**src/rtl/rom_reader_pkg.sv**
```systemverilog
// Shared constants for the bipolar PROM scan reader: chip geometries,
// chip-select/operation codes and the reader FSM state type.
package rom_reader_pkg;

   // 556PT5 (IP3604 equivalent): 512 x 8
   localparam int IP3604_DATA_WIDTH    = 8;
   localparam int IP3604_ADDRESS_WIDTH = 9;

   // 556PT4 (IP3601 equivalent): 256 x 4
   localparam int IP3601_DATA_WIDTH    = 4;
   localparam int IP3601_ADDRESS_WIDTH = 8;

   // V1..V4 chip control codes, bit0 = V1
   localparam logic [3:0] OP_RESET = 4'b0000;
   localparam logic [3:0] OP_READ  = 4'b1100;

   typedef enum logic [2:0] {
      ST_IDLE,
      ST_SETTLE,
      ST_CAPTURE,
      ST_PRESENT,
      ST_DONE
   } reader_state_t;

endpackage

```
**src/rtl/key_debouncer.sv**
```systemverilog
// Manual key conditioning: two-flop synchroniser, optional stability
// filter, and a single-cycle pulse on each accepted rising edge.
// Build option: define ROM_READER_DEBOUNCE_EN to require the synchronised
// level to hold for DEBOUNCE_CYCLES cycles before it is accepted;
// otherwise the synchronised level is used directly.
module key_debouncer #(
   parameter int DEBOUNCE_CYCLES = 16
) (
   input  logic clk,
   input  logic reset_n,
   input  logic key_async,
   output logic key_press
);

   logic sync_meta;
   logic sync_level;
   logic level;
   logic level_q;

   // Bring the asynchronous key into the clk domain.
   // NOTE: sequential state always uses non-blocking assignments so every
   // flop samples the pre-edge value of its neighbours.
   always_ff @(posedge clk) begin
      if (!reset_n) begin
         sync_meta  <= 1'b0;
         sync_level <= 1'b0;
      end else begin
         sync_meta  <= key_async;
         sync_level <= sync_meta;
      end
   end

`ifdef ROM_READER_DEBOUNCE_EN
   localparam int COUNT_W = $clog2(DEBOUNCE_CYCLES + 1);

   logic [COUNT_W-1:0] stable_count;

   // Accept a new level only after it has differed from the accepted one
   // for DEBOUNCE_CYCLES consecutive cycles; any bounce restarts the count.
   always_ff @(posedge clk) begin
      if (!reset_n) begin
         stable_count <= '0;
         level        <= 1'b0;
      end else if (sync_level == level) begin
         stable_count <= '0;
      end else if (stable_count == COUNT_W'(DEBOUNCE_CYCLES - 1)) begin
         stable_count <= '0;
         level        <= sync_level;
      end else begin
         stable_count <= stable_count + 1'b1;
      end
   end
`else
   localparam int unused_debounce_cycles = DEBOUNCE_CYCLES;

   assign level = sync_level;
`endif

   // Remember the accepted level so only its rising edge produces a press.
   always_ff @(posedge clk) begin
      if (!reset_n) begin
         level_q <= 1'b0;
      end else begin
         level_q <= level;
      end
   end

   assign key_press = level & ~level_q;

endmodule

```
**src/rtl/rom_scan_reader.sv**
```systemverilog
// Bipolar PROM reader: manual single-step (increment/decrement keys) or a
// full-ROM automatic scan, presenting each captured word on a valid/ready
// stream. Build option: ROM_READER_DEBOUNCE_EN enables key debouncing
// inside key_debouncer.
module rom_scan_reader
   import rom_reader_pkg::*;
#(
   parameter int DATA_WIDTH      = IP3604_DATA_WIDTH,
   parameter int ADDRESS_WIDTH   = IP3604_ADDRESS_WIDTH,
   parameter int ACCESS_CYCLES   = 4,
   parameter int DEBOUNCE_CYCLES = 16
) (
   input  logic                     clk,
   input  logic                     reset_n,
   input  logic                     increment_key,
   input  logic                     decrement_key,
   input  logic                     auto_start,
   input  logic [DATA_WIDTH-1:0]    data_line_in,
   output logic [3:0]               operation,
   output logic [ADDRESS_WIDTH-1:0] address_line,
   output logic [DATA_WIDTH-1:0]    data_out,
   output logic                     out_valid,
   input  logic                     out_ready,
   output logic                     busy,
   output logic                     scan_done
);

   localparam int                     SETTLE_W     = $clog2(ACCESS_CYCLES + 1);
   localparam logic [ADDRESS_WIDTH-1:0] LAST_ADDRESS = '1;

   reader_state_t       state;
   logic                scan_mode;
   logic [SETTLE_W-1:0] settle_count;
   logic                inc_press;
   logic                dec_press;

   key_debouncer #(.DEBOUNCE_CYCLES(DEBOUNCE_CYCLES)) u_inc_key (
      .clk       (clk),
      .reset_n   (reset_n),
      .key_async (increment_key),
      .key_press (inc_press)
   );

   key_debouncer #(.DEBOUNCE_CYCLES(DEBOUNCE_CYCLES)) u_dec_key (
      .clk       (clk),
      .reset_n   (reset_n),
      .key_async (decrement_key),
      .key_press (dec_press)
   );

   // Reader FSM with all outputs registered; requests outside IDLE are dropped.
   // NOTE: every register here is cleared by reset_n, including the data
   // path, so a mid-scan reset leaves no stale word on the stream.
   always_ff @(posedge clk) begin
      if (!reset_n) begin
         state        <= ST_IDLE;
         address_line <= '0;
         data_out     <= '0;
         out_valid    <= 1'b0;
         busy         <= 1'b0;
         scan_done    <= 1'b0;
         operation    <= OP_RESET;
         scan_mode    <= 1'b0;
         settle_count <= '0;
      end else begin
         operation <= OP_READ;
         case (state)
            ST_IDLE: begin
               settle_count <= '0;
               if (auto_start) begin
                  address_line <= '0;
                  scan_mode    <= 1'b1;
                  busy         <= 1'b1;
                  state        <= ST_SETTLE;
               end else if (inc_press && !dec_press) begin
                  address_line <= address_line + ADDRESS_WIDTH'(1);
                  busy         <= 1'b1;
                  state        <= ST_SETTLE;
               end else if (dec_press && !inc_press) begin
                  address_line <= address_line - ADDRESS_WIDTH'(1);
                  busy         <= 1'b1;
                  state        <= ST_SETTLE;
               end
            end
            ST_SETTLE: begin
               if (settle_count == SETTLE_W'(ACCESS_CYCLES - 1)) begin
                  settle_count <= '0;
                  state        <= ST_CAPTURE;
               end else begin
                  settle_count <= settle_count + 1'b1;
               end
            end
            ST_CAPTURE: begin
               data_out  <= data_line_in;
               out_valid <= 1'b1;
               state     <= ST_PRESENT;
            end
            ST_PRESENT: begin
               if (out_ready) begin
                  out_valid <= 1'b0;
                  if (!scan_mode) begin
                     busy  <= 1'b0;
                     state <= ST_IDLE;
                  end else if (address_line == LAST_ADDRESS) begin
                     scan_done <= 1'b1;
                     state     <= ST_DONE;
                  end else begin
                     address_line <= address_line + ADDRESS_WIDTH'(1);
                     state        <= ST_SETTLE;
                  end
               end
            end
            ST_DONE: begin
               scan_done <= 1'b0;
               scan_mode <= 1'b0;
               busy      <= 1'b0;
               state     <= ST_IDLE;
            end
            default: begin
               out_valid <= 1'b0;
               scan_done <= 1'b0;
               scan_mode <= 1'b0;
               busy      <= 1'b0;
               state     <= ST_IDLE;
            end
         endcase
      end
   end

endmodule

```
**config.mk**
```make
export PLATFORM = asap7
export DESIGN_NAME = rom_scan_reader
export DESIGN_NICKNAME = d
export VERILOG_FILES = /design/src/rtl/rom_reader_pkg.sv /design/src/rtl/key_debouncer.sv /design/src/rtl/rom_scan_reader.sv
export SDC_FILE = /design/constraint.sdc
export NUM_CORES = 1
export LEC_CHECK = 0
export CAP_MARGIN = 10
export CORE_MARGIN = 1
export CORE_UTILIZATION = 58
export CORNER = BC
export CTS_BUF_LIST = BUFx4_ASAP7_75t_R
export DETAILED_ROUTE_END_ITERATION = 10
export DONT_BUFFER_PORTS = 1
export GPL_TIMING_DRIVEN = 0
export PLACE_DENSITY = 0.82
export SYNTH_ARGS = -nofsm -noshare
export SYNTH_HDL_FRONTEND = slang
export SYNTH_HIERARCHICAL = 1
export SYNTH_MINIMUM_KEEP_SIZE = 0
export SYNTH_SLANG_ARGS = --single-unit
```
**constraint.sdc**
```tcl
# times in ps, capacitances in fF
create_clock -name clk -period 210 [get_ports clk]
set_input_delay 10.5 -clock clk [delete_from_list [all_inputs] [get_ports clk]]
set_output_delay 10.5 -clock clk [all_outputs]
set_load 2 [all_outputs]
```
==> metrics.md, run 1 <==
| Metric | Value |
|---|---|
| Fillers | ~230 |
| Core Area | 43.39 sq um |
| Vias | 2000 |
| Crit-path max FO | 7 |
| Main synth FF type | DFFHQNx1 |
| Crit path largest cell delay | 53 ps |
| Synth Register Bits | 34 |
| Final critical-path setup slack | between 2 and 3 ps |
| M3 routed WL | around 250 um |
| CTS tree | built |
| Reg2Reg Launch Point | address_line[2] |
| Reg2reg setup slack | slightly below 3 ps |
| Rel. slew slack | 0.8788 |
| Post-synth top cells | 34 x DFFHQNx1, 32 x INVx1, 18 x NAND2x1, 16 x OA211x2 |
| Placer congestion estimate | about 0.5 |
| Max Freq | about 4800 MHz |
| Largest net degree at the start of global routing | 11 |
| Layout cell share with drive strength beyond 1 | 0.4397 |
| DR WL M4 | around 53 um |
| Drt total wl | between 400 and 500 um |
| DRC errors left | 0 |
| Max VDD drop | roughly 0.006 V |
| Clock Skew | around 2.6 ps |
| Hold Path Stages | 3 |
| Worst Path Required | roughly 240 ps |
| CP Class | flip-flop to flip-flop |
| Port bufs | 0 |
| Reg area | approximately 9.9 sq um |
| Diodes inserted | 0 |
| Post-route cell area | between 30 and 40 sq um |
| CTS buffer count | 5 |
| Layout area overhead | 18.30% |
| Synth warn | 34 |
| Nets@finish | 270 |
| Yosys top cell area share | 0.3782 |
| Crit path max-delay cell type | DFFHQNx2 |
| DRT antenna net count | 0 |
| Cell taking the most area after synthesis | DFFHQNx1 |
| Netlist cell types | 33 |
| Die area | 76.07 sq um |
| Worst hold path type | input port to flip-flop |
| Capturing point of the worst reg2reg path | scan_done |
| Dpl ws | -1.644 ps |
| Final setup vio count | 0 |
| Worst Setup Start Kind | flip-flop |
| Cell Pwr Density | 30820 mW/mm^2 |
| IO Pins | 38 |
| Rows | 24 |
| Clk sinks | 34 |
| Top post-synthesis cells by area | DFFHQNx1 38%, OA211x2 7.1%, NAND2x1 6.0% |
| First-pass GRT wire length | about 800 um |
| Leak | roughly 20 nW |
| Total gr overflow | 0 |
| Post-DP HPWL | 338.2 um |
| Critical path, cell by cell | OR4x1 -> OR3x1 -> AO21x2 -> OR5x1 -> NAND2x1 -> AND3x2 |
| GRT Total Usage | 0.08089 |
| Max-cap violations | 0 |
| Die Ht | 8.722 um |
| Multi-input logic area | about 13 sq um |
| Max Buffers Root-to-Sink | 2 |
| Pre-antenna DRT Iters | 3 |
| Critical Path Sink Type | flip-flop |
| Status | completed |
| R2R depth | 6 |
| Most numerous cell in the Yosys netlist | DFFHQNx1 |
| FFs w/ async S/R, synth | 0 |
| CTS Root Cell | BUFx4 |
| RSZ-0062 raised after global routing | true |
| Vias/cell | approximately 6.6 |
| Skew-Pair Late Insertion Delay | ~41 ps |
| M2 WL | around 180 um |
| Tightest Pin Transition | 38.78 ps |
| Critical Path AT | around 240 ps |
| Hold Vio Cnt, Final | 0 |
| Slew Limit Fails | 0 |
| Crit-path leading delay family | simple AND/OR/NAND/NOR gates |
| Clock-pin slew on the worst setup and hold paths | between 15 and 20 ps |
| Minimum clock period | approximately 210 ps |
| Hold Path Sink | data_out[7] |
| Starting density of the core | 0.6042 |
| Routed len/inst | 1.626 um |
| H-tree levels | 2 |
| Cells after Synth | between 200 and 250 |
| CP Buf/Inv Count | 0 |
| Vias in the first global route | between 1500 and 2000 |
| Worst hold start | data_line_in[7] |
| Post-Syn Area per Cell | roughly 0.12 sq um |
| Tcrit/Tclk final | 0.9858 |
| Part of the Yosys area used for sequential elements | 0.3782 |
| Post-DP Area | 27.66 sq um |
| Initial detailed-routing violation count | 57 |
| Chip width | slightly below 9 um |
| Synthesized area | roughly 26 sq um |
==> power breakdown <==
| group | internal [mW] | switching [mW] |
|---|---|---|
| Sequential | 0.315 | 0.0364 |
| Combinational | 0.239 | 0.210 |
| Clock | 0.0713 | 0.0849 |
==> kinds of logic (layout without fill, tap and decap cells) <==
| logic type | after synthesis | count (layout) | synth area share |
|---|---|---|---|
| and+or+nand+nor | 71 | 71 | 0.2653 |
| xor gates and xnor gates | 4 | 4 | 0.02447 |
| buffers and inverters | 49 | 92 | 0.1057 |
| other | 1 | 2 | 0.001669 |
| AOI/OAI and AO/OA | 54 | 54 | 0.2247 |
| DFF | 34 | 34 | 0.3782 |
==> tightest hold or removal path, cell delays in order <==
cell     delay [ps]
BUFx2            10
OA211x2          21
BUFx2            13
==> metrics by stage <==
stage / utilization / power (mW) / setup TNS [ps] / hold WS (ps) / cells
after global routing: 0.7147 / 0.9845 / -1.527 / 0.2500 / 305
after floorplan: - / 0.7408 / 0 / 1.302 / 214
final: 0.7147 / 0.9558 / 0 / 1.235 / 305
after global placement: 0.6374 / 0.7691 / -1.848 / 1.626 / 262
after detailed placement: 0.6374 / 0.7726 / -1.644 / 1.700 / 262
after CTS: 0.6996 / 0.9414 / 0 / 0.3709 / 297
==> cell type report <==
| cell class | instances | area share |
|---|---|---|
| tie | 2 | 0.002821 |
| clock buffer | 6 | 0.01975 |
| buffer | 15 | 0.04043 |
| timing repair buffer | 35 | 0.08416 |
| multi-input combinational | 129 | 0.4349 |
| inverter | 34 | 0.04890 |
| clock inverter | 2 | 0.003761 |
| sequential | 34 | 0.3202 |
| tap | 48 | 0.04513 |
==> cells in the final DEF, fill, tap and decap left out, drive strengths merged <==
master / instances
NOR2: 9
XOR2: 1
OR2: 2
OR5: 1
AOI22: 1
OA211: 16
AO21: 12
AND4: 4
OA21: 11
XNOR2: 3
OR3: 5
AOI21: 1
NAND3: 1
AO32: 8
NAND2: 18
BUF: 56
OAI22: 1
AND5: 2
OA22: 1
INV: 36
AND2: 16
AND3: 10
DFFHQN: 34
OAI21: 3
TIELO: 2
OR4: 3
==> registers in the layout (all words and copies together) (netlist names) <==
name                 count
address_line             9
data_out                 8
settle_count             3
state                    3
busy                     1
operation                1
out_valid                1
scan_done                1
scan_mode                1
u_dec_key/level          1
u_dec_key/level_q        1
u_dec_key/sync_meta      1
u_inc_key/level          1
u_inc_key/level_q        1
u_inc_key/sync_meta      1
==> routing by layer <==
layer	up-vias	share of wire	track usage
M1	800	-	-
M4	25	0.11	0.03914
M3	124	0.50	0.1642
M2	1051	0.36	0.1646
M7	-	0	0
M6	0	0	0
M5	0	0.034	0.02525
==> worst max-delay path by stage <==
stage	slack (ps)	cells past startpoint	from	endpoint
2_1_floorplan	5	7	address_line[0]	scan_done
3_3_place_gp	-2	7	address_line[0]	scan_done
3_5_place_dp	-2	7	address_line[0]	scan_done
4_1_cts	0.4	7	address_line[0]	scan_done
5_1_grt	-2	6	address_line[2]	scan_done
6_report	3	6	address_line[2]	scan_done
==> timing repair <==
action,CTS,global route
setup buffers,0,4
hold buffers,27,4
setup endpoints to repair,0,1
hold endpoints to repair,20,4
resized for setup,0,1
No activity file was read; power rests on OpenSTA's default activity.
==> run 2: changes to the inputs <==
- clock period: 210 -> 190 ps (I/O delays scaled with it)
==> metrics.md, run 2 (same netlist as run 1, synthesis figures left out) <==
| Metric | Value |
|---|---|
| RSZ-0062 raised after global routing | true |
| Critical Path Sink Type | flip-flop |
| Most common cell after layout, fill and taps aside | BUFx2 |
| Worst hold path type | input port to flip-flop |
| Starting density of the core | 0.6042 |
| Slew Limit Fails | 0 |
| Reg2reg setup slack | -9 ps |
| Reg2Reg Launch Point | address_line[6] |
| Post-route cell area | 33.29 sq um |
| Rel. slew slack | 0.8768 |
| Critical path startpoint | address_line[6] |
| Vias in the first global route | between 1500 and 2000 |
| Core Area | 43.39 sq um |
| Tightest Pin Transition | 39.43 ps |
| First-pass GRT wire length | just under 900 um |
| Worst Setup Start Kind | flip-flop |
| Rows | 24 |
| Cell Pwr Density | 33600 mW/mm^2 |
| Top Registers | address_line x9, data_out x8 |
| Layout area overhead | 26.97% |
| Max Buffers Root-to-Sink | 2 |
| M2 WL | 199 um |
| Chip width | a little under 9 um |
| Tcrit/Tclk final | 1.048 |
| Worst Path Required | 224 ps |
| Nets@finish | just under 300 |
| H-tree levels | 2 |
| Die Ht | around 8.7 um |
| CTS buffer count | 5 |
| Clock-pin slew on the worst setup and hold paths | ~17 ps |
| Leak | around 23 nW |
| Post-DP Area | 27.67 sq um |
| Initial detailed-routing violation count | 35 |
| Critical Path End | scan_done |
| Final setup vio count | 8 |
| M3 routed WL | ~270 um |
| Final critical-path setup slack | -9.138 ps |
| Biggest register | address_line |
| Port bufs | 0 |
| IO Pins | 38 |
| Vias | 2133 |
| CTS Root Cell | BUFx4 |
| Routed len/inst | between 1.5 and 2 um |
| Layout cell share with drive strength beyond 1 | 0.5216 |
| Worst hold slack | roughly 1.2 ps |
| Crit-path max FO | 4 |
| Max VDD drop | approximately 0.0076 V |
| CTS tree | built |
| Vias/cell | roughly 6.5 |
| Clk sinks | 34 |
| Post-DP HPWL | around 340 um |
| Status | finished, violations left |
| Total gr overflow | 0 |
| Max Freq | ~5000 MHz |
| Skew-Pair Late Insertion Delay | ~41 ps |
| DRT antenna net count | 0 |
| Max-cap violations | 0 |
| CP Class | flip-flop to flip-flop |
| DRC errors left | 0 |
| Failing checks | negative setup slack |
| Placer congestion estimate | around 0.51 |
| GRT Total Usage | 0.08873 |
| Max reg flops | 9 |
| Hold Vio Cnt, Final | 0 |
| R2R depth | 6 |
| Largest net degree at the start of global routing | 12 |
| Clock Skew | 2.071 ps |
| Capturing point of the worst reg2reg path | scan_done |
| Highest-count cells in the layout ignoring fill and taps | 47 x BUFx2, 31 x INVx1, 30 x DFFHQNx1, 21 x BUFx3 |
| DR WL M4 | ~65 um |
| Pre-antenna DRT Iters | 4 |
| Die area | 76.07 sq um |
| Critical Path AT | 233 ps |
| Drt total wl | approximately 560 um |
| Minimum clock period | roughly 200 ps |
| Diodes inserted | 0 |
## run 2: changes by cell type in the layout (fill, tap and decap cells not counted), sizes merged
cell / before / now
BUF: 56 / 76
INV: 36 / 37
## run 2: timing repair
item,CTS,global route
setup endpoints to repair,10,13
gates cloned,0,0
hold buffers,36,1
gates resized for setup,7,10
endpoints found under the hold margin,27,1
setup buffers,9,13
pin swaps,6,14
## run 2: power by group
part | internal [mW] | switching, mW | leakage [nW] | total (mW)
registers | 0.350 | 0.0306 | 5.69 | 0.381
logic | 0.304 | 0.264 | 16.4 | 0.567
clock network | 0.0703 | 0.100 | 0.511 | 0.170
## run 2: area by class of cell
class / count / area (sq um)
multi-input combinational: 129 / 13.88
fill: 188 / 10.10
sequential: 34 / 9.973
timing repair buffer: 59 / 4.607
inverter: 34 / 1.531
tap: 48 / 1.400
buffer: 12 / 1.094
clock buffer: 5 / 0.5103
clock inverter: 3 / 0.2041
tie: 2 / 0.08748
## run 2: critical path, cell delays in order (launching register included)
cell	delay [ps]
DFFHQNx1	47
OR4x1	32
OR3x1	25
AO21x2	23
OR5x1	34
NAND2x1	10
AND3x2	20
## run 2: worst min path at each step
stage	depth (start not counted)	slack (ps)	to	from
5_1_grt	3	0.8	u_inc_key/level	reset_n
3_5_place_dp	0	0.7	operation[2]	reset_n
3_3_place_gp	0	0.6	operation[2]	reset_n
2_1_floorplan	0	0.3	operation[2]	reset_n
4_1_cts	2	0.05	state[1]	out_ready
6_report	3	1	u_dec_key/level	reset_n
## run 2: metal layers
layer,part of all wire,track usage,up-vias
M7,0,0,-
M6,0,0,0
M5,0.041,0.02357,0
M4,0.12,0.04504,35
M3,0.49,0.1783,155
M2,0.36,0.1841,1101
M1,-,-,842
## run 2: through the flow
step                      TNS (ps)  instances    util  setup slack (ps)  total power [mW]
final                       -23.45        326  0.7671            -9.138             1.118
after global routing        -53.71        326  0.7671            -13.24             1.146
after CTS                   -56.29        315  0.7366            -11.30             1.082
after detailed placement    -146.6        262  0.6378            -21.56            0.8548
after global placement      -153.7        262  0.6378            -22.04            0.8508
after floorplan             -46.44        214       -            -14.87            0.8195
==> run 3: changes to the inputs <==
- CORE_UTILIZATION: 58 -> 56
- CTS_BUF_LIST: BUFx4_ASAP7_75t_R -> BUFx8_ASAP7_75t_R BUFx16f_ASAP7_75t_R
- PLACE_DENSITY: 0.82 -> 0.8
==> metrics.md, run 3 (same netlist as run 1, synthesis figures left out) <==
| Metric | Value |
|---|---|
| Placer congestion estimate | just over 0.5 |
| Top Registers | address_line x9, data_out x8 |
| Highest-count cells in the layout ignoring fill and taps | 37 x BUFx2, 31 x INVx1, 31 x DFFHQNx1, 21 x BUFx3, 17 x NAND2x1 |
| Post-DP Area | 27.73 sq um |
| Skew-Pair Late Insertion Delay | approximately 36 ps |
| Internal | between 800 and 900 uW |
| Vias/cell | approximately 6.6 |
| Total Power Consumption | 1.199 mW |
| M2 WL | roughly 190 um |
| Clock Skew | approximately 2.5 ps |
| Vias | about 2100 |
| Sw frac | 0.3252 |
| Die Ht | approximately 8.8 um |
| Pre-antenna DRT Iters | 2 |
| Layout area overhead | 26.19% |
| Total gr overflow | 0 |
| Core Area | between 40 and 50 sq um |
| Post-DP HPWL | ~330 um |
| RSZ-0062 raised after global routing | true |
| Rel. slew slack | 0.8793 |
| Capturing point of the worst reg2reg path | scan_done |
| Worst hold slack | around 0.85 ps |
| Total negative slack | -4.836 ps |
| DR WL M4 | 57 um |
| Final critical-path setup slack | -3.713 ps |
| Routed len/inst | 1.618 um |
| Post-route cell area | 33.08 sq um |
| Status | finished, violations left |
| Cell Pwr Density | between 30000 and 40000 mW/mm^2 |
| Rows | 25 |
| Final std cells w/o fill | ~320 |
| Drt total wl | just over 500 um |
| Max reg flops | 9 |
| Starting density of the core | 0.5708 |
| Clk sinks | 34 |
| Dpl ws | -21.72 ps |
| Crit path max-delay cell type | DFFHQNx2 |
| CTS tree | built |
| CTS Root Cell | BUFx8 |
| Tcrit/Tclk final | 1.020 |
| IO Pins | 38 |
| Nets@finish | 280 |
| Max Freq | ~5200 MHz |
| Slew Limit Fails | 0 |
| Biggest register | address_line |
| Combinational power share | 0.451 |
| Hold Vio Cnt, Final | 0 |
| Reg2reg setup slack | -4 ps |
| Worst Setup Start Kind | flip-flop |
| Worst hold path type | input port to flip-flop |
| M3 routed WL | 248 um |
| GRT Total Usage | 0.08101 |
| Seq pwr share | 0.316 |
| Largest net degree at the start of global routing | 13 |
| Crit path largest cell delay | approximately 43 ps |
| Clock network fraction of total power | 0.233 |
| Initial detailed-routing violation count | 22 |
| Max VDD drop | between 0.007 and 0.008 V |
| Max Buffers Root-to-Sink | 2 |
| CP Class | flip-flop to flip-flop |
| Crit-path max FO | 4 |
| Minimum clock period | between 150 and 200 ps |
| Critical Path End | scan_done |
| Clock-pin slew on the worst setup and hold paths | between 10 and 15 ps |
| DRC errors left | 0 |
| Critical Path Sink Type | flip-flop |
| Final setup vio count | 3 |
| Die area | between 70 and 80 sq um |
| CTS buffer count | 5 |
| Critical Path AT | between 200 and 250 ps |
| Vias in the first global route | 1878 |
| Tightest Pin Transition | roughly 39 ps |
| Layout cell share with drive strength beyond 1 | 0.4944 |
| Leak | between 20 and 25 nW |
| First-pass GRT wire length | ~800 um |
| Reg2Reg Launch Point | address_line[2] |
| Failing checks | negative setup slack |
| Post-layout util | 0.7203 |
| Critical path, cell by cell | OR4x1 -> OR3x1 -> AO21x2 -> OR5x1 -> NAND2x1 -> AND3x2 |
| Critical path startpoint | address_line[2] |
| Diodes inserted | 0 |
| DP Cell Count | roughly 260 |
| DRT antenna net count | 0 |
| H-tree levels | 2 |
| Sw Pwr | 390.0 uW |
| Chip width | 8.841 um |
| Port bufs | 0 |
| Worst Path Required | about 220 ps |
| Max-cap violations | 0 |
| Top sig layer | M5 |
| Most common cell after layout, fill and taps aside | BUFx2 |
| R2R depth | 6 |
[run 3: worst min-delay path by stage]
stage / slack (ps) / end / cells after the start / start
after floorplan: 0.3 / operation[2] / 0 / reset_n
after global placement: 0.6 / operation[2] / 0 / reset_n
after detailed placement: 0.6 / operation[2] / 0 / reset_n
after CTS: 0.3 / address_line[7] / 3 / auto_start
after global routing: 2 / address_line[7] / 3 / auto_start
final: 0.9 / address_line[7] / 3 / auto_start
[run 3: metal layers]
metal	global-route usage	vias up
M2	0.1687	1092
M6	0	0
M7	0	-
M1	-	820
M4	0.03248	21
M5	0.02455	0
M3	0.1661	145
[run 3: power groups by stage]
stage          Sequential [mW]  Combinational [mW]  Clock [mW]
6_report                 0.379               0.541       0.280
5_1_grt                  0.381               0.562       0.289
4_1_cts                  0.379               0.521       0.283
3_5_place_dp             0.397               0.458           0
3_3_place_gp             0.396               0.455           0
2_1_floorplan            0.393               0.427           0
[run 3: what timing repair did]
action,4_1_cts,5_1_grt
hold buffers,27,0
resized for setup,8,6
setup buffers,9,11
endpoints found under the setup margin,10,11
hold endpoints to repair,19,0
pin swaps,7,11
[run 3: final cells by class]
type / instances / area, sq um
clock buffers: 6 / 1.196
fillers: 223 / 12.85
plain buffers: 13 / 1.123
tie cells: 2 / 0.08748
repair buffers: 47 / 3.703
well taps: 50 / 1.458
flip-flops and latches: 34 / 9.958
multi-input cells: 129 / 13.87
inverters: 34 / 1.531
clock inverters: 2 / 0.1604
[run 3: critical path: cells and delay by family (launching register included)]
family          cells  cell delay [ps]
simple gates        5              119
flops               1               43
compound gates      1               23
